Note: the PDK is modified. The flow below ran on ASAP7 with modified .lib files, in which the cells' delays, pin capacitances and power were randomly rescaled. The results are therefore not those of the original ASAP7. The other PDK files (.lef, .gds, wire RC) are unchanged.

### config.mk
export PLATFORM = asap7
export DESIGN_NAME = calc_flat
export DESIGN_NICKNAME = d
export VERILOG_FILES = /design/src/rtl/calc_if.sv /design/src/rtl/calc.sv /design/src/flat_wrapper.sv
export SDC_FILE = /design/constraint.sdc
export NUM_CORES = 1
export LEC_CHECK = 0
export ABC_CLOCK_PERIOD_IN_PS = 1070
export CORE_ASPECT_RATIO = 2
export CORE_MARGIN = 1.5
export CORE_UTILIZATION = 65
export CORNER = WC
export CTS_CLUSTER_SIZE = 30
export DETAILED_ROUTE_END_ITERATION = 10
export DONT_BUFFER_PORTS = 1
export GPL_ROUTABILITY_DRIVEN = 0
export PLACE_DENSITY_LB_ADDON = 0.05
export SLEW_MARGIN = 10
export SYNTH_ARGS = -nofsm -noshare
export SYNTH_HDL_FRONTEND = slang
export SYNTH_SLANG_ARGS = --single-unit
export TNS_END_PERCENT = 5
export WC_NLDM_LIB_FILES = /design/modified/asap7sc7p5t_AO_RVT_SS_nldm_211120.lib /design/modified/asap7sc7p5t_INVBUF_RVT_SS_nldm_220122.lib /design/modified/asap7sc7p5t_OA_RVT_SS_nldm_211120.lib /design/modified/asap7sc7p5t_SIMPLE_RVT_SS_nldm_211120.lib /design/modified/asap7sc7p5t_SEQ_RVT_SS_nldm_220123.lib
### constraint.sdc
# times in ps, capacitances in fF
create_clock -name clk -period 1070 [get_ports clk]
set_input_delay 53.5 -clock clk [delete_from_list [all_inputs] [get_ports clk]]
set_output_delay 53.5 -clock clk [all_outputs]
set_load 0.5 [all_outputs]
### src/rtl/calc_if.sv
// Operand, control and result bundle for the calc execute stage.
interface calc_if #(
  parameter int unsigned WIDTH = 16
);
  logic [WIDTH-1:0] x;
  logic [WIDTH-1:0] y;
  logic             zx;
  logic             nx;
  logic             zy;
  logic             ny;
  logic             f;
  logic             no;
  logic [WIDTH-1:0] out;
  logic             zr;
  logic             ng;

  // Driver side: supplies operands and controls, observes results.
  modport master (
    output x, y, zx, nx, zy, ny, f, no,
    input  out, zr, ng
  );

  // ALU side: consumes operands and controls, produces results.
  modport slave (
    input  x, y, zx, nx, zy, ny, f, no,
    output out, zr, ng
  );
endinterface

### src/rtl/calc.sv
// Registered 16-bit ALU: six-control-bit function on x/y with zero and
// negative flags, one cycle of latency, no stalls.
module calc #(
  parameter int unsigned WIDTH = 16
) (
  input  logic   clk,
  input  logic   rst,
  calc_if.slave  bus
);

  logic [WIDTH-1:0] xa;
  logic [WIDTH-1:0] xb;
  logic [WIDTH-1:0] ya;
  logic [WIDTH-1:0] yb;
  logic [WIDTH-1:0] r;
  logic [WIDTH-1:0] res;

  // Operand conditioning, function select and output inversion.
  // Zeroing is a hard mux so an unknown operand cannot leak through.
  always_comb begin
    xa  = bus.zx ? '0 : bus.x;
    xb  = bus.nx ? ~xa : xa;
    ya  = bus.zy ? '0 : bus.y;
    yb  = bus.ny ? ~ya : ya;
    r   = bus.f ? (xb + yb) : (xb & yb);
    res = bus.no ? ~r : r;
  end

  // Result and flag registers with synchronous reset.
  always_ff @(posedge clk) begin
    if (rst) begin
      bus.out <= '0;
      bus.zr  <= 1'b1;
      bus.ng  <= 1'b0;
    end else begin
      bus.out <= res;
      bus.zr  <= (res == '0);
      bus.ng  <= res[WIDTH-1];
    end
  end

endmodule

### src/flat_wrapper.sv
// flat-port wrapper written by rule: the top's interface ports become plain ports
module calc_flat 
#(
  parameter int unsigned WIDTH = 16
)
  (clk, rst, bus_x, bus_y, bus_zx, bus_nx, bus_zy, bus_ny, bus_f, bus_no, bus_out, bus_zr, bus_ng);
  calc_if #(.WIDTH(WIDTH)) bus_i ();
  input  logic clk;
  input  logic rst;
  input wire logic [$bits(bus_i.x)-1:0] bus_x;
  input wire logic [$bits(bus_i.y)-1:0] bus_y;
  input wire logic [$bits(bus_i.zx)-1:0] bus_zx;
  input wire logic [$bits(bus_i.nx)-1:0] bus_nx;
  input wire logic [$bits(bus_i.zy)-1:0] bus_zy;
  input wire logic [$bits(bus_i.ny)-1:0] bus_ny;
  input wire logic [$bits(bus_i.f)-1:0] bus_f;
  input wire logic [$bits(bus_i.no)-1:0] bus_no;
  output wire logic [$bits(bus_i.out)-1:0] bus_out;
  output wire logic [$bits(bus_i.zr)-1:0] bus_zr;
  output wire logic [$bits(bus_i.ng)-1:0] bus_ng;
  assign bus_i.x = bus_x;
  assign bus_i.y = bus_y;
  assign bus_i.zx = bus_zx;
  assign bus_i.nx = bus_nx;
  assign bus_i.zy = bus_zy;
  assign bus_i.ny = bus_ny;
  assign bus_i.f = bus_f;
  assign bus_i.no = bus_no;
  assign bus_out = bus_i.out;
  assign bus_zr = bus_i.zr;
  assign bus_ng = bus_i.ng;
  calc #(.WIDTH(WIDTH)) u_core (.clk(clk), .rst(rst), .bus(bus_i));
endmodule
### asap7_excerpts/config.mk
# Excerpt of asap7/config.mk
# A value set with ?= is a default, which the design's own settings replace.
export DONT_USE_CELLS          = *x1p*_ASAP7* *xp*_ASAP7*
export DONT_USE_CELLS          += SDF* ICG*
export IO_PLACER_H             ?= M4
export IO_PLACER_V             ?= M5
export MIN_ROUTING_LAYER       ?= M2
export MIN_CLK_ROUTING_LAYER   ?= M4
export MAX_ROUTING_LAYER       ?= M7
### asap7_excerpts/tech.lef
# Excerpt of asap7/lef/asap7_tech_1x_201209.lef
LAYER M2
  TYPE ROUTING ;
  DIRECTION HORIZONTAL ;
  WIDTH 0.018 ;
  PITCH 0.045 0.036 ;
END M2
LAYER M3
  TYPE ROUTING ;
  DIRECTION VERTICAL ;
  PITCH 0.036 ;
  WIDTH 0.018 ;
END M3
LAYER M4
  TYPE ROUTING ;
  DIRECTION HORIZONTAL ;
  PITCH 0.048 ;
  WIDTH 0.024 ;
END M4
LAYER M5
  TYPE ROUTING ;
  DIRECTION VERTICAL ;
  PITCH 0.048 ;
  WIDTH 0.024 ;
END M5
LAYER M6
  TYPE ROUTING ;
  DIRECTION HORIZONTAL ;
  PITCH 0.064 ;
  WIDTH 0.032 ;
END M6
LAYER M7
  TYPE ROUTING ;
  DIRECTION VERTICAL ;
  PITCH 0.064 ;
  WIDTH 0.032 ;
  TYPE ROUTING ;
  DIRECTION VERTICAL ;
END M7
# Excerpt of asap7/lef/asap7sc7p5t_28_R_1x_220121a.lef
SITE asap7sc7p5t
  CLASS CORE ;
  SIZE 0.054 BY 0.270 ;
END asap7sc7p5t
### asap7_excerpts/setRC.tcl
# Excerpt of asap7/setRC.tcl
# Resistance in kohm and capacitance in fF, per um of wire. Final timing uses extracted values instead.
set_layer_rc -layer M2 -resistance 4.62311E-02 -capacitance 1.84542E-01
set_layer_rc -layer M3 -resistance 3.63251E-02 -capacitance 1.53955E-01
set_layer_rc -layer M4 -resistance 2.03083E-02 -capacitance 1.89434E-01
set_layer_rc -layer M5 -resistance 1.93005E-02 -capacitance 1.71593E-01
set_layer_rc -layer M6 -resistance 1.18619E-02 -capacitance 1.76146E-01
set_layer_rc -layer M7 -resistance 1.25311E-02 -capacitance 1.47030E-01
set_wire_rc -signal -resistance 3.23151E-02 -capacitance 1.73323E-01
set_wire_rc -clock -resistance 5.13971E-02 -capacitance 1.44549E-01
### asap7_excerpts/modified/cells.lib
/* modified .lib (not the original values) */
/* An excerpt, not the whole library; the values are the modified ones that the flow read. It holds,
   for a selection of cell families, the type with the most instances after synthesis (run 1). It
   also covers part of the worst setup path after layout (run 1). Some of that path's arcs have
   their delay table, with only the index points near the path's slews and loads. Where several
   tables fit an arc's edges, the slowest sets its delay; tables that set no delay on this path are
   left out. Further tables are examples, with their first few index points only. All files have the
   units and conditions of the first. Everything else is left out. */
/* /design/modified/asap7sc7p5t_AO_RVT_SS_nldm_211120.lib (modified) */
library (asap7sc7p5t_AO_RVT_SS_nldm_211120) {
  delay_model : table_lookup;
  capacitive_load_unit (1,ff);
  leakage_power_unit : "1pW";
  time_unit : "1ps";
  voltage_unit : "1V";
  nom_voltage : 0.63;
  lu_table_template (delay_template_7x7_x1) {
    variable_1 : input_net_transition;
    variable_2 : total_output_net_capacitance;
  }
  power_lut_template (power_template_7x7_x1) {
    variable_1 : input_transition_time;
    variable_2 : total_output_net_capacitance;
  }
  cell (AO21x1_ASAP7_75t_R) {
    area : 0.08748;
    leakage_power () {
      value : 1866.82;
    }
    pin (Y) {
      direction : output;
      function : "(A1 * A2) + (B)";
      max_capacitance : 46.08;
      internal_power () {
        related_pin : "B";
        when : "(!A1 * !A2)";
        rise_power (power_template_7x7_x1) {
          index_1 ("5, 10");
          index_2 ("0.72, 1.44, 2.88");
          values ( \
            "0.0825674, 0.085276, 0.087346", \
            "0.0801757, 0.0829891, 0.0852547" \
          );
        }
      }
    }
    pin (A1) {
      direction : input;
      capacitance : 0.411605;
    }
    pin (A2) {
      direction : input;
      capacitance : 0.422602;
    }
    pin (B) {
      direction : input;
      capacitance : 0.423313;
    }
  }
  cell (AO31x2_ASAP7_75t_R) {
    area : 0.23328;
    pin (Y) {
      direction : output;
      function : "(A1 * A2 * A3) + (B)";
      max_capacitance : 92.16;
      timing () {
        related_pin : "A3";
        timing_sense : positive_unate;
        timing_type : combinational;
        cell_fall (delay_template_7x7_x1) {
          index_1 ("5, 10, 20, 40");
          index_2 ("1.44, 2.88, 5.76");
          values ( \
            "28.2858, 32.7191, 40.2645", \
            "29.6768, 34.1097, 41.6571", \
            "32.1399, 36.5664, 44.1212", \
            "36.7291, 41.1719, 48.7483" \
          );
        }
      }
    }
    pin (A1) {
      direction : input;
      capacitance : 0.81988;
    }
    pin (A2) {
      direction : input;
      capacitance : 0.761769;
    }
    pin (A3) {
      direction : input;
      capacitance : 0.754306;
    }
    pin (B) {
      direction : input;
      capacitance : 0.687376;
    }
  }
}
/* /design/modified/asap7sc7p5t_INVBUF_RVT_SS_nldm_220122.lib (modified) */
library (asap7sc7p5t_INVBUF_RVT_SS_nldm_211120) {
  lu_table_template (delay_template_7x7_x1) {
    variable_1 : input_net_transition;
    variable_2 : total_output_net_capacitance;
  }
  cell (BUFx2_ASAP7_75t_R) {
    area : 0.0729;
    leakage_power () {
      value : 1489.86;
    }
    pin (Y) {
      direction : output;
      function : "A";
      max_capacitance : 92.16;
      timing () {
        related_pin : "A";
        timing_sense : positive_unate;
        timing_type : combinational;
        cell_rise (delay_template_7x7_x1) {
          index_1 ("5, 10");
          index_2 ("1.44, 2.88, 5.76");
          values ( \
            "33.9259, 41.2897, 54.7179", \
            "36.5628, 43.9596, 57.2497" \
          );
        }
      }
    }
    pin (A) {
      direction : input;
      capacitance : 0.349485;
    }
  }
  cell (INVx1_ASAP7_75t_R) {
    area : 0.04374;
    leakage_power () {
      value : 572.798;
    }
    pin (Y) {
      direction : output;
      function : "!A";
      max_capacitance : 46.08;
      timing () {
        related_pin : "A";
        timing_sense : negative_unate;
        timing_type : combinational;
        cell_fall (delay_template_7x7_x1) {
          index_1 ("40, 80");
          index_2 ("0.72, 1.44, 2.88");
          values ( \
            "21.9147, 28.7109, 38.9475", \
            "29.554, 39.351, 53.7139" \
          );
        }
      }
    }
    pin (A) {
      direction : input;
      capacitance : 0.4688;
    }
  }
}
/* /design/modified/asap7sc7p5t_OA_RVT_SS_nldm_211120.lib (modified) */
library (asap7sc7p5t_OA_RVT_SS_nldm_211120) {
  lu_table_template (delay_template_7x7_x1) {
    variable_1 : input_net_transition;
    variable_2 : total_output_net_capacitance;
  }
  cell (OA211x2_ASAP7_75t_R) {
    area : 0.11664;
    pin (Y) {
      direction : output;
      function : "(A1 * B * C) + (A2 * B * C)";
      max_capacitance : 92.16;
      timing () {
        related_pin : "A1";
        timing_sense : positive_unate;
        timing_type : combinational;
        cell_fall (delay_template_7x7_x1) {
          index_1 ("40, 80");
          index_2 ("1.44, 2.88, 5.76");
          values ( \
            "88.7423, 98.2621, 113.398", \
            "102.907, 112.518, 127.734" \
          );
        }
      }
    }
    pin (A1) {
      direction : input;
      capacitance : 0.352964;
    }
    pin (A2) {
      direction : input;
      capacitance : 0.375494;
    }
    pin (B) {
      direction : input;
      capacitance : 0.284655;
    }
    pin (C) {
      direction : input;
      capacitance : 0.292622;
    }
  }
  cell (OA21x2_ASAP7_75t_R) {
    area : 0.10206;
    leakage_power () {
      value : 1722.02;
    }
    pin (Y) {
      direction : output;
      function : "(A1 * B) + (A2 * B)";
      max_capacitance : 92.16;
    }
    pin (A1) {
      direction : input;
      capacitance : 0.400144;
    }
    pin (A2) {
      direction : input;
      capacitance : 0.423481;
    }
    pin (B) {
      direction : input;
      capacitance : 0.414654;
    }
  }
}
/* /design/modified/asap7sc7p5t_SIMPLE_RVT_SS_nldm_211120.lib (modified) */
library (asap7sc7p5t_SIMPLE_RVT_SS_nldm_211120) {
  lu_table_template (delay_template_7x7_x1) {
    variable_1 : input_net_transition;
    variable_2 : total_output_net_capacitance;
  }
  power_lut_template (power_template_7x7_x1) {
    variable_1 : input_transition_time;
    variable_2 : total_output_net_capacitance;
  }
  cell (AND2x2_ASAP7_75t_R) {
    area : 0.08748;
    leakage_power () {
      value : 2010.03;
    }
    pin (Y) {
      direction : output;
      function : "(A * B)";
      max_capacitance : 92.16;
    }
    pin (A) {
      direction : input;
      capacitance : 0.353522;
    }
    pin (B) {
      direction : input;
      capacitance : 0.387407;
    }
  }
  cell (AND5x1_ASAP7_75t_R) {
    area : 0.11664;
    pin (Y) {
      direction : output;
      function : "(A * B * C * D * E)";
      max_capacitance : 368.64;
      timing () {
        related_pin : "A";
        timing_sense : positive_unate;
        timing_type : combinational;
        cell_fall (delay_template_7x7_x1) {
          index_1 ("10, 20, 40, 80");
          index_2 ("5.76, 11.52, 23.04");
          values ( \
            "66.2466, 100.374, 168.354", \
            "70.8295, 104.98, 172.964", \
            "79.22, 113.337, 181.443", \
            "92.5856, 126.717, 194.69" \
          );
        }
      }
    }
    pin (A) {
      direction : input;
      capacitance : 0.380009;
    }
    pin (B) {
      direction : input;
      capacitance : 0.342138;
    }
    pin (C) {
      direction : input;
      capacitance : 0.341092;
    }
    pin (D) {
      direction : input;
      capacitance : 0.340864;
    }
    pin (E) {
      direction : input;
      capacitance : 0.3709;
    }
  }
  cell (FAx1_ASAP7_75t_R) {
    area : 0.20412;
    pin (CON) {
      direction : output;
      function : "(!A * !B) + (!A * !CI) + (!B * !CI)";
      max_capacitance : 46.08;
      timing () {
        related_pin : "CI";
        timing_sense : negative_unate;
        timing_type : combinational;
        when : "(!A * B)";
        cell_rise (delay_template_7x7_x1) {
          index_1 ("20, 40");
          index_2 ("1.44, 2.88");
          values ( \
            "60.6434, 87.8815", \
            "69.4091, 96.9239" \
          );
        }
      }
    }
    pin (SN) {
      direction : output;
      function : "(A * B * !CI) + (A * !B * CI) + (!A * B * CI) + (!A * !B * !CI)";
      max_capacitance : 46.08;
    }
    pin (A) {
      direction : input;
      capacitance : 1.66461;
    }
    pin (B) {
      direction : input;
      capacitance : 1.82137;
    }
    pin (CI) {
      direction : input;
      capacitance : 1.38214;
    }
  }
  cell (MAJx2_ASAP7_75t_R) {
    area : 0.13122;
    leakage_power () {
      value : 2583.02;
    }
    pin (Y) {
      direction : output;
      function : "(A * B) + (A * C) + (B * C)";
      max_capacitance : 92.16;
    }
    pin (A) {
      direction : input;
      capacitance : 0.550321;
    }
    pin (B) {
      direction : input;
      capacitance : 1.03577;
    }
    pin (C) {
      direction : input;
      capacitance : 0.873795;
    }
  }
  cell (NAND2x1_ASAP7_75t_R) {
    area : 0.08748;
    leakage_power () {
      value : 1264.68;
    }
    pin (Y) {
      direction : output;
      function : "(!A) + (!B)";
      max_capacitance : 46.08;
      timing () {
        related_pin : "A";
        timing_sense : negative_unate;
        timing_type : combinational;
        cell_rise (delay_template_7x7_x1) {
          index_1 ("5, 10");
          index_2 ("0.72, 1.44, 2.88");
          values ( \
            "14.6433, 19.2865, 28.3773", \
            "16.2518, 20.9348, 30.0633" \
          );
        }
      }
    }
    pin (A) {
      direction : input;
      capacitance : 0.749168;
    }
    pin (B) {
      direction : input;
      capacitance : 0.7488;
    }
  }
  cell (NOR2x1_ASAP7_75t_R) {
    area : 0.08748;
    leakage_power () {
      value : 1758.29;
    }
    pin (Y) {
      direction : output;
      function : "(!A * !B)";
      max_capacitance : 46.08;
      timing () {
        related_pin : "A";
        timing_sense : negative_unate;
        timing_type : combinational;
        cell_rise (delay_template_7x7_x1) {
          index_1 ("5, 10");
          index_2 ("0.72, 1.44, 2.88");
          values ( \
            "22.8693, 30.4955, 45.5813", \
            "25.546, 33.2287, 48.3766" \
          );
        }
      }
    }
    pin (A) {
      direction : input;
      capacitance : 0.836782;
    }
    pin (B) {
      direction : input;
      capacitance : 0.850532;
    }
  }
  cell (OR3x1_ASAP7_75t_R) {
    area : 0.08748;
    leakage_power () {
      value : 949.375;
    }
    pin (Y) {
      direction : output;
      function : "(A) + (B) + (C)";
      max_capacitance : 46.08;
      timing () {
        related_pin : "A";
        timing_sense : positive_unate;
        timing_type : combinational;
        cell_rise (delay_template_7x7_x1) {
          index_1 ("5, 10");
          index_2 ("0.72, 1.44");
          values ( \
            "19.4433, 24.369", \
            "21.206, 26.1559" \
          );
        }
      }
    }
    pin (A) {
      direction : input;
      capacitance : 0.406392;
    }
    pin (B) {
      direction : input;
      capacitance : 0.378068;
    }
    pin (C) {
      direction : input;
      capacitance : 0.378454;
    }
  }
  cell (XNOR2x2_ASAP7_75t_R) {
    area : 0.16038;
    leakage_power () {
      value : 3345.56;
    }
    pin (Y) {
      direction : output;
      function : "(A * B) + (!A * !B)";
      max_capacitance : 92.16;
      timing () {
        related_pin : "A";
        timing_sense : positive_unate;
        timing_type : combinational;
        when : "B";
        cell_rise (delay_template_7x7_x1) {
          index_1 ("5, 10");
          index_2 ("1.44, 2.88");
          values ( \
            "39.6379, 46.953", \
            "41.2829, 48.6006" \
          );
        }
      }
      internal_power () {
        related_pin : "B";
        when : "!A";
        rise_power (power_template_7x7_x1) {
          index_1 ("5, 10, 20");
          index_2 ("1.44, 2.88");
          values ( \
            "0.318815, 0.323364", \
            "0.315898, 0.320351", \
            "0.31302, 0.317499" \
          );
        }
      }
    }
    pin (A) {
      direction : input;
      capacitance : 0.84806;
    }
    pin (B) {
      direction : input;
      capacitance : 0.807264;
    }
  }
}
/* /design/modified/asap7sc7p5t_SEQ_RVT_SS_nldm_220123.lib (modified) */
library (asap7sc7p5t_SEQ_RVT_SS_nldm_220123) {
  lu_table_template (delay_template_7x7) {
    variable_1 : input_net_transition;
    variable_2 : total_output_net_capacitance;
  }
  power_lut_template (passive_power_template_7x1) {
    variable_1 : input_transition_time;
  }
  cell (DFFHQNx1_ASAP7_75t_R) {
    area : 0.2916;
    leakage_power () {
      value : 3903.82;
    }
    pin (QN) {
      direction : output;
      function : "IQN";
      max_capacitance : 46.08;
      timing () {
        related_pin : "CLK";
        timing_sense : non_unate;
        timing_type : rising_edge;
        cell_rise (delay_template_7x7) {
          index_1 ("5, 10, 20");
          index_2 ("0.72, 1.44, 2.88");
          values ( \
            "63.382, 70.4119, 81.9231", \
            "65.0445, 72.0696, 83.5861", \
            "68.4302, 75.4509, 86.9631" \
          );
        }
      }
    }
    pin (CLK) {
      direction : input;
      capacitance : 0.433239;
      internal_power () {
        when : "(!D * !QN)";
        fall_power (passive_power_template_7x1) {
          index_1 ("5, 10");
          values ( \
            "0.428737, 0.426739" \
          );
        }
      }
    }
    pin (D) {
      direction : input;
      capacitance : 0.508984;
    }
    ff (IQN,IQNN) {
      clocked_on : "CLK";
      next_state : "!D";
    }
  }
}
# results with the modified .lib
[Yosys cells after proc, flatten, opt, wreduce, memory -nomap -nowiden]
Cells that the tools add are included.
Word-level totals
  bits in registers: 18
  input bits: 40
  output and inout port bits: 18
  logic and storage cells: 15
Cells by class
  add/subtract/negate cells: 1
  muxes and demuxes: 6
  bitwise operators: 4
  reduce and logical (&&, ||, !) cells: 1
Operator list (number)
  $mux W16: 6
  $not A16 Y16: 3
  $add A16 B16 Y16: 1
  $and A16 B16 Y16: 1
  $logic_not A16 Y1: 1

[Depth between registers and ports, before layout]
Gate-level depths: netlist (run 1).
  depth in word-level cells: 8
  mapped depth: 15
  gate-level depth less buffers: 13

[Worst setup path after synthesis (run 1)]
Ideal clock, no wire load.
  path kind: input-to-reg
  start point: input port bus_nx
  end point: register u_core.bus.zr (netlist name)
  setup time: 27.0 ps
  data arrival time: 844.7 ps
  required time: 1043.0 ps
  path slack: 198.3 ps
  cell stages on the path: 14
  path buffers: 2
  cell sequence: BUFx12f BUFx12f OR3x1 AO22x1 INVx1 FAx1 MAJx2 OA211x2 AOI211x1 XNOR2x1 AND5x1 AND5x1 AND5x1 AO31x2
On the way
  cells in the longest elaborated chain, start to end: 6
Ends and longest elaborated chain
  start: declaration: line flat_wrapper.sv:13  | input wire logic [$bits(bus_i.nx)-1:0] bus_nx;
  $mux W16 (*): line calc.sv:22  | xb = bus.nx ? ~xa : xa;
  $add A16 B16 Y16 / $and A16 B16 Y16 (equally long branches): line calc.sv:25  | r = bus.f ? (xb + yb) : (xb & yb);
  $mux W16 (*): line calc.sv:25
  $not A16 Y16: line calc.sv:26  | res = bus.no ? ~r : r;
  $mux W16 (*): line calc.sv:26
  $logic_not A16 Y1 (*): line calc.sv:37  | bus.zr <= (res == '0);
Every way passes the cells marked *; elsewhere a longest branch is shown, timed or not.
A chain may end at the register's enable or synchronous reset.

[Worst setup path after layout (run 1)]
  start point: input port bus_ny
  end point: register u_core.bus.zr (netlist name)
On the way
  cells in the longest elaborated chain, start to end: 6
Ends and longest elaborated chain
  start: declaration: line flat_wrapper.sv:15  | input wire logic [$bits(bus_i.ny)-1:0] bus_ny;
  $mux W16 (*): line calc.sv:24  | yb = bus.ny ? ~ya : ya;
  $add A16 B16 Y16 / $and A16 B16 Y16 (equally long branches): line calc.sv:25
  $mux W16 (*): line calc.sv:25
  $not A16 Y16: line calc.sv:26
  $mux W16 (*): line calc.sv:26
  $logic_not A16 Y1 (*): line calc.sv:37
Marks and branches as above.

[Use of the excerpt's cells after synthesis (run 1)]
Instances and area
  INVx1: number 45, total area 1.968 sq um
  XNOR2x2: number 38, total area 6.094 sq um
  AO21x1: number 34, total area 2.974 sq um
  AND2x2: number 31, total area 2.712 sq um
  NOR2x1: number 28, total area 2.449 sq um
  OR3x1: number 28, total area 2.449 sq um
  OA21x2: number 19, total area 1.939 sq um
  DFFHQNx1: number 17, total area 4.957 sq um
  NAND2x1: number 16, total area 1.400 sq um
  BUFx2: number 15, total area 1.094 sq um
  OA211x2: number 12, total area 1.400 sq um
  MAJx2: number 7, total area 0.919 sq um
  AND5x1: number 3, total area 0.350 sq um
  AO31x2: number 2, total area 0.467 sq um
  FAx1: number 1, total area 0.204 sq um
  other types (34): number 126, total area 16.913 sq um
  all cells: number 422, total area 48.289 sq um

[Slew, load and delay along the final worst setup path (run 1)]
Extracted parasitics: loads include the wires, and delays are computed at the effective capacitance, not at the whole load.
Start of the path
  path kind: input-to-reg
  arrival at the input port: 53.5 ps
Arcs
  INVx1: timing arc A to Y, transitions fall to rise, input wire delay 3.1 ps, input transition 9.8 ps, fanout 16, load 10.36 fF, cell delay 88.6 ps, arrival at the output 145.2 ps
  AO21x1: timing arc B to Y, transitions rise to rise, input wire delay 0.4 ps, input transition 193.4 ps, fanout 3, load 1.58 fF, cell delay 55.9 ps, arrival at the output 201.4 ps
  AO22x1: timing arc B1 to Y, transitions rise to rise, input wire delay 0.1 ps, input transition 29.6 ps, fanout 5, load 3.40 fF, cell delay 51.9 ps, arrival at the output 253.4 ps
  INVx1: timing arc A to Y, transitions rise to fall, input wire delay 0.4 ps, input transition 54.8 ps, fanout 1, load 1.41 fF, cell delay 32.3 ps, arrival at the output 286.1 ps
  FAx1: timing arc CI to CON, transitions fall to rise, input wire delay 0.1 ps, input transition 33.7 ps, fanout 4, load 2.82 fF, cell delay 93.0 ps, arrival at the output 379.2 ps
  MAJx2: timing arc A to Y, transitions rise to rise, input wire delay 0.1 ps, input transition 160.3 ps, fanout 4, load 3.04 fF, cell delay 109.4 ps, arrival at the output 488.6 ps
  AOI211x1: timing arc C to Y, transitions rise to fall, input wire delay 0.3 ps, input transition 50.9 ps, fanout 2, load 1.31 fF, cell delay 26.5 ps, arrival at the output 515.5 ps
  OA211x2: timing arc A1 to Y, transitions fall to fall, input wire delay 0.1 ps, input transition 40.7 ps, fanout 4, load 3.04 fF, cell delay 99.3 ps, arrival at the output 614.9 ps
  OA21x2: timing arc A2 to Y, transitions fall to fall, input wire delay 0.2 ps, input transition 50.8 ps, fanout 1, load 0.80 fF, cell delay 73.1 ps, arrival at the output 688.2 ps
  OA31x2: timing arc A1 to Y, transitions fall to fall, input wire delay 0.1 ps, input transition 24.2 ps, fanout 2, load 1.77 fF, cell delay 66.2 ps, arrival at the output 754.4 ps
  OA221x2: timing arc B2 to Y, transitions fall to fall, input wire delay 0.1 ps, input transition 41.2 ps, fanout 1, load 0.71 fF, cell delay 87.2 ps, arrival at the output 841.7 ps
  AND5x1: timing arc A to Y, transitions fall to fall, input wire delay 0.1 ps, input transition 27.3 ps, fanout 1, load 0.91 fF, cell delay 45.1 ps, arrival at the output 886.9 ps
  AO31x2: timing arc A3 to Y, transitions fall to fall, input wire delay 0.1 ps, input transition 19.3 ps, fanout 1, load 0.62 fF, cell delay 29.5 ps, arrival at the output 916.5 ps
End of the path
  data arrival time: 916.5 ps
  required time: 1169.2 ps
  path slack: 252.7 ps

# results with the modified .lib
==> metrics.yaml, run 1 <==
global_routing:
  grt_start_max_net_pins: 28
  overflow: 0
  grtUsageTotal: 0.0862
  grt_pass1_vias: 3265
  grt_pass1_wl_mm: 1.53
power:
  power_frac_comb: 0.634
  p_per_area_nw_per_um2: 1380
  power_frac_clock: 0.104
  swShare: 0.381
  vdd_drop_max_mv: 0.333
  seq_power_share: 0.263
  p_leak_nw: 473
  p_switching_w: 0.0000257
  intPower_w: 0.0000413
floorplanning:
  fp.dieW_um: 9.09
  design.core.area_sq_um: 71.9
  pin_count: 58
  rows: 44
  initial_core_util: 0.672
  fp.dieH_um: 15.2
  die-area_sq_um: 138
setup_path:
  endpoint_kind: "flop"
  required_ps: 1169
  worstPathMaxFanout: 23
  crit_arrival_ps: 917
  crit_type: "in -> reg"
  worstSetupStartpointType: "primary input"
drt:
  antenna_left: 0
  first_pass_iters: 4
  drc: 0
  dr.first_iter.drc_count: 103
  wl_um: 975
  wl_per_cell_um: 1.98
  vias: 3567
  via_per_inst: 7.24
yosys:
  yosysWarnings: 1
  synth_async_sr_flop_share: 0
  syn_inst: 422
  yosysSeqAreaShare: 0.103
  avgSynthCellArea_sq_um: 0.114
  yosys_register_bits: 17
  synth_ff_type: "DFFHQNx1"
  yosys.cell_types.count: 49
  syn_nets: 463
  synth_top_area_frac: 0.126
  syn_area_sq_um: 48.3
  synth.area.top_cells: "XNOR2x2 (13%), DFFHQNx1 (10%), AO21x1 (6.2%)"
  synth_top_cell_by_area: "XNOR2x2"
timing:
  period_share: 0.764
  fmax_mhz: 1220
  final-hold-violation-count: 0
  worst_pin_slew_ps: 195
  relSlewSlack: 0.391
  layout_min_cycle_time_ps: 817
  setup_tns_ps: 0
  setup_viol: 0
  rsz0062_at_grt: "false"
  report.final.slew_viol_count: 0
finish:
  fill_cells: 402
  finalNonFillerCells: 493
  diodes: 0
  nNetsFinal: 447
  syn_to_final_growth_pct: 1.45
  drive_gt1_frac: 0.388
  multi_input_area_sq_um: 38.7
  layout.cells.most_common: "INVx1"
  seq_area_sq_um: 4.96
  final_cell_mix: "INVx1 (45), XNOR2x2 (38), AO21x1 (34), AND2x2 (31)"
placement:
  place_hpwl_um: 834
  port_buffers: 0
  dp_cells: 487
hold_path:
  min_path_cells: 3
  min_path_type: "in -> reg"
clocking:
  cts_root_buf: "BUFx4"
  cts_tree: "built"
  clock_sink_count: 17
  clockBufferDepth: 2
  clkTransAtPathRegs_ps: 38
  cts_buffers: 3
  cts-htree-levels: 1
outcome:
  outcome: "completed"
run:
  max_cap_violations: 0
==> worst max-delay path, cell delays in order <==
cell and delay [ps]:
INVx1 89, AO21x1 56, AO22x1 52, INVx1 32, FAx1 93, MAJx2 109
AOI211x1 27, OA211x2 99, OA21x2 73, OA31x2 66, OA221x2 87, AND5x1 45
AO31x2 29
==> sequential cells by signal, indices dropped and copies added (netlist names) <==
name	count
u_core.bus.out	15
u_core.bus.ng	1
u_core.bus.zr	1
==> synthesized netlist by cell type, types with 5 or more instances <==
master / number
AO22x1: 5
XOR2x2: 5
AOI21x1: 9
DFFHQNx1: 17
OA211x2: 12
XNOR2x2: 38
NAND2x1: 16
OR2x2: 16
BUFx2: 15
OR3x1: 28
AO21x1: 34
OA21x2: 19
MAJx2: 7
AND2x2: 31
AND3x1: 11
NOR2x1: 28
XNOR2x1: 5
OA31x2: 5
OAI21x1: 7
INVx1: 45
NAND3x1: 5
AND4x1: 8
==> kinds of logic after synthesis <==
family | synth area share
adder cells (fa/ha/maj) | 0.0232
AO/OA/AOI/OAI | 0.303
buffers and inverters | 0.0963
AND/OR/NAND/NOR | 0.314
flip-flops | 0.103
XOR/XNOR | 0.161
==> power by group through the flow <==
| stage | Clock (W) | Combinational (W) | Sequential (W) |
|---|---|---|---|
| global route | 0.00000764 | 0.0000450 | 0.0000178 |
| CTS | 0.00000711 | 0.0000427 | 0.0000177 |
| detailed placement | 0 | 0.0000422 | 0.0000183 |
| global placement | 0 | 0.0000417 | 0.0000183 |
| finish | 0.00000699 | 0.0000427 | 0.0000177 |
| floorplan | 0 | 0.0000404 | 0.0000182 |
==> routing by layer <==
layer	wire length, um	vias up	global-route usage
M1	-	1430	-
M2	279	1902	0.145
M3	547	199	0.206
M4	92	36	0.0255
M5	55	0	0.0333
M6	0	0	0
M7	0	-	0
==> path summary, 6_finish.rpt <==
path / from / slack [ps] / to
worst max-delay path: bus_ny / 253 / u_core.bus.zr
worst min-delay path: bus_no / 12 / u_core.bus.out[12]
==> stage by stage <==
step | setup slack (ps) | power (W) | hold WS [ps] | instance area [sq um] | util
floorplan | 198 | 0.0000586 | 81.1 | 48.3 | -
global placement | 169 | 0.0000600 | 48.8 | 48.4 | 0.674
detailed placement | 152 | 0.0000605 | 49.1 | 48.4 | 0.674
CTS | 262 | 0.0000675 | 10.5 | 49.0 | 0.682
global route | 235 | 0.0000705 | 8.75 | 49.0 | 0.682
finish | 253 | 0.0000674 | 12.3 | 49.0 | 0.682
==> area by class of cell <==
| type | count | area share |
|---|---|---|
| well taps | 88 | 0.0524 |
| multi-input cells | 334 | 0.790 |
| flip-flops and latches | 17 | 0.101 |
| clock buffers | 4 | 0.00804 |
| repair buffers | 2 | 0.00298 |
| inverters | 48 | 0.0458 |
==> timing repair <==
action / CTS / global route
hold buffers: 2 / 0
resized for setup: 0 / 0
setup buffers: 0 / 0
hold endpoints to repair: 17 / 0
Note: power is estimated with default switching activity, not from simulation.
==> run 2: changes to the inputs <==
ABC_CLOCK_PERIOD_IN_PS = 700   (was 1070)
CORE_UTILIZATION = 59   (was 65)
clock period = 700 ps   (was 1070 ps; I/O delays follow)
# results with the modified .lib
==> metrics.yaml, run 2 (synthesis results as in run 1) <==
setup_path:
  worstPathMaxFanout: 11
  crit_path_frequent_cell: "BUFx6f"
  cp-startpoint: "bus_zx"
  cp_cell_sequence: "INVx2 -> BUFx6f -> BUFx6f -> AND3x2 -> OA21x2 -> NOR2x1 -> OA222x2 -> OA211x2 -> OA22x2 -> OA221x2 -> XNOR2x1 -> AND5x1 -> AO31x2"
  worstSetupStartpointType: "primary input"
  path_delay_family: "compound AO/OA/AOI/OAI gates"
  cpPeakStageDelay_ps: 93
  critPathCapture: "u_core.bus.zr"
  crit_arrival_ps: 773
  cp_num_buf_inv: 3
  cp_slowest_cell: "OA221x2"
  crit_type: "in -> reg"
  required_ps: 782
  cp.depth: 13
  endpoint_kind: "flop"
timing:
  rsz0062_at_grt: "false"
  relSlewSlack: 0.371
  layout_min_cycle_time_ps: 690
  report.final.slew_viol_count: 0
  fin_ws_ps: 9.93
  setup_viol: 0
  worst_pin_slew_ps: 201
  fmax_mhz: 1450
  period_share: 0.986
  final-hold-violation-count: 0
finish:
  reg_top3: "u_core.bus.out (15), u_core.bus.ng (1), u_core.bus.zr (1)"
  largest_reg_flops: 15
  nNetsFinal: 514
  diodes: 0
  max_flop_register: "u_core.bus.out"
  final_cell_mix: "BUFx6f (65), INVx1 (44), XNOR2x2 (38), AO21x1 (34), AND2x2 (31)"
  layout.cells.most_common: "BUFx6f"
  fill_cells: 449
  finalNonFillerCells: 564
  syn_to_final_growth_pct: 21.7
  utilization: 0.742
  drive_gt1_frac: 0.479
power:
  vdd_drop_max_mv: 0.492
  intPower_w: 0.0000762
  seq_power_share: 0.224
  power_frac_comb: 0.686
  power_frac_clock: 0.091
  p_switching_w: 0.0000436
  p_total_w: 0.000121
  p_leak_nw: 636
  swShare: 0.362
  p_per_area_nw_per_um2: 2050
hold_path:
  min_path_type: "in -> reg"
global_routing:
  grt_pass1_wl_mm: 1.72
  grt_pass1_vias: 3800
  grt_start_max_net_pins: 28
  grtUsageTotal: 0.0881
  overflow: 0
placement:
  dp_cells: 556
  port_buffers: 0
  place_hpwl_um: 932
  pre_cts_ws_ps: -102
drt:
  dr.first_iter.drc_count: 54
  wl_mm: 1.07
  first_pass_iters: 2
  vias: 3854
  drc: 0
  antenna_left: 0
  wl_per_cell_um: 1.90
  via_per_inst: 6.83
floorplanning:
  pin_count: 58
  die-area_sq_um: 148
  rows: 46
  design.core.area_sq_um: 79.1
  initial_core_util: 0.610
  fp.dieH_um: 15.8
  fp.dieW_um: 9.40
clocking:
  cts_buffers: 3
  cts-htree-levels: 1
  clkTransAtPathRegs_ps: 39
  clock_sink_count: 17
  cts_tree: "built"
  clockBufferDepth: 2
  cts_root_buf: "BUFx4"
outcome:
  outcome: "completed"
run:
  max_cap_violations: 0
==> run 2: power by group through the flow <==
stage	Clock [W]	Sequential, W	Combinational (W)
after detailed placement	0	0.0000279	0.0000818
after CTS	0.0000110	0.0000270	0.0000827
after floorplan	0	0.0000278	0.0000616
after global placement	0	0.0000279	0.0000804
final	0.0000109	0.0000270	0.0000826
after global routing	0.0000118	0.0000271	0.0000867
==> run 2: final cells by class <==
cell class | count | area (sq um) | area share
multi-input cells | 334 | 38.7 | 0.659
repair buffers | 69 | 9.77 | 0.166
flip-flops and latches | 17 | 4.96 | 0.0844
well taps | 92 | 2.68 | 0.0457
clock buffers | 4 | 0.394 | 0.00670
inverters | 48 | 2.26 | 0.0385
==> run 2: worst min-delay path by stage <==
stage            from                 end  slack (ps)  cells past startpoint
2_1_floorplan  bus_no   u_core.bus.out[4]          62                      2
3_3_place_gp      rst  u_core.bus.out[12]          31                      1
3_5_place_dp      rst  u_core.bus.out[12]          31                      1
4_1_cts           rst  u_core.bus.out[12]          18                      2
5_1_grt           rst       u_core.bus.zr          18                      2
6_report          rst  u_core.bus.out[12]          20                      2
==> run 2: layer usage <==
layer  wire (um)  part of all wire  track usage  up-vias
M1             -                 -            -     1561
M2           316              0.30        0.137     2071
M3           612              0.57        0.222      176
M4            75             0.070       0.0212       46
M5            66             0.062       0.0387        0
M6             0                 0            0        0
M7             0                 0            0        -
==> run 2: metrics by stage <==
step           setup TNS [ps]  area [sq um]  hold slack (ps)
5_1_grt                     0          58.8             17.6
3_5_place_dp             -246          58.1             31.0
6_report                    0          58.8             19.8
2_1_floorplan            -208          48.3             61.9
3_3_place_gp             -204          58.1             30.7
4_1_cts                     0          58.8             17.9
==> run 2: repair_timing <==
item / 4_1_cts / 5_1_grt
endpoints found under the hold margin: 17 / 0
resized for setup: 0 / 0
setup buffers: 0 / 0
hold buffers: 4 / 0
endpoints found under the setup margin: 0 / 1
==> run 3: changes to the inputs <==
ABC_CLOCK_PERIOD_IN_PS = 681   (was 700)
CORE_MARGIN = default   (was 1.5)
CORE_UTILIZATION = 65   (was 59)
clock period = 681 ps   (was 700 ps; I/O delays follow)
# results with the modified .lib
==> metrics.yaml, run 3 (synthesis results as in run 1) <==
outcome:
  outcome: "completed"
timing:
  report.final.slew_viol_count: 0
  fmax_mhz: 1490
  worst_pin_slew_ps: 210
  relSlewSlack: 0.345
  setup_viol: 0
  layout_min_cycle_time_ps: 670
  hold_ws_ps: 3.62
  period_share: 0.984
  final-hold-violation-count: 0
drt:
  wl_per_cell_um: 1.85
  vias: 3994
  dr.first_iter.drc_count: 82
  antenna_left: 0
  drc: 0
  wl_mm: 1.09
  first_pass_iters: 4
  via_per_inst: 6.77
setup_path:
  crit_path_frequent_cell: "AND5x1"
  worstSetupStartpointType: "primary input"
  critPathCapture: "u_core.bus.zr"
  endpoint_kind: "flop"
  worstPathMaxFanout: 12
  crit_type: "in -> reg"
  required_ps: 764
  cpPeakStageDelay_ps: 104
  cp_slowest_cell: "MAJx2"
  cp-startpoint: "bus_zy"
  crit_arrival_ps: 753
  cp_cell_sequence: "INVx3 -> AND2x4 -> XNOR2x2 -> INVx2 -> FAx1 -> MAJx2 -> OA211x2 -> AOI211x1 -> XNOR2x1 -> AND5x1 -> AND5x1 -> AND5x1 -> AO31x2"
finish:
  drive_gt1_frac: 0.514
  utilization: 0.852
  seq_area_sq_um: 4.96
  layout.cells.most_common: "BUFx6f"
  max_flop_register: "u_core.bus.out"
  nNetsFinal: 544
  diodes: 0
  final_cell_area_sq_um: 61.2
  largest_reg_flops: 15
  finalNonFillerCells: 590
  syn_to_final_growth_pct: 26.8
  final_cell_mix: "BUFx6f (65), INVx1 (42), XNOR2x2 (38), AO21x1 (34), BUFx2 (33)"
  fill_cells: 362
  reg_top3: "u_core.bus.out (15), u_core.bus.ng (1), u_core.bus.zr (1)"
  multi_input_area_sq_um: 38.8
clocking:
  clkTransAtPathRegs_ps: 39
  clockBufferDepth: 2
  cts_root_buf: "BUFx4"
  cts-htree-levels: 1
  clock_sink_count: 17
  cts_buffers: 3
  cts_tree: "built"
floorplanning:
  fp.dieH_um: 14.2
  rows: 44
  die-area_sq_um: 115
  initial_core_util: 0.672
  design.core.area_sq_um: 71.9
  pin_count: 58
  fp.dieW_um: 8.09
placement:
  place_hpwl_um: 905
  dp_cells: 552
  placed_cell_area_sq_um: 58.0
  port_buffers: 0
global_routing:
  grtUsagem4: 0.0275
  grt_start_max_net_pins: 28
  grtUsageTotal: 0.119
  grt_busiest_layer: "M3"
  overflow: 0
  grtUsagem2: 0.184
  grt_pass1_wl_mm: 1.77
  m3_usage: 0.304
  grt_pass1_vias: 4048
hold_path:
  min_path_type: "in -> reg"
power:
  p_per_area_nw_per_um2: 2100
  p_total_w: 0.000128
  vdd_drop_max_mv: 0.522
  p_leak_nw: 677
run:
  max_cap_violations: 0
## run 3: power breakdown
group          internal, W  switching (W)   total, W
clock network   0.00000467     0.00000646  0.0000111
logic            0.0000496      0.0000390  0.0000893
registers        0.0000269    0.000000842  0.0000279
total            0.0000812      0.0000463   0.000128
## run 3: how the worst min path moves through the flow
stage / startpoint / to / slack [ps] / cells after the start
2_1_floorplan: bus_no / u_core.bus.out[4] / 61 / 2
3_3_place_gp: rst / u_core.bus.ng / 29 / 1
3_5_place_dp: rst / u_core.bus.out[12] / 30 / 1
4_1_cts: rst / u_core.bus.out[7] / 0.2 / 3
5_1_grt: rst / u_core.bus.out[1] / 0.9 / 3
6_report: rst / u_core.bus.out[7] / 4 / 3
## run 3: final cells by class
type                       instances  share of cell area
multi-input combinational        334               0.634
timing repair buffer              99               0.198
inverter                          48              0.0381
clock buffer                       4             0.00643
tap                               88              0.0419
sequential                        17              0.0810
## run 3: timing repair
item | CTS | global route
setup buffers | 0 | 1
pin swaps | 1 | 12
resized for setup | 0 | 8
hold buffers | 33 | 0
setup endpoints to repair | 1 | 3
hold endpoints to repair | 17 | 0
## run 3: worst max-delay path: cells and delay by family
kind            cells  cell delay, ps
compound gates      3             151
fa+ha+maj           2             159
simple gates        4             256
xor+xnor            2             117
buf+inv             2              33
## run 3: metal layers
layer | routed length, um | vias up | part of all wire
M5 | 58 | 0 | 0.053
M6 | 0 | 0 | 0
M1 | - | 1620 | -
M4 | 87 | 51 | 0.080
M2 | 291 | 2111 | 0.27
M3 | 652 | 212 | 0.60
M7 | 0 | - | 0
## run 3: per-stage QoR
step	TNS, ps	setup slack, ps
CTS	0	0.00566
global placement	-238	-113
floorplan	-280	-155
detailed placement	-292	-127
finish	0	11.1
global route	-4.96	-4.96
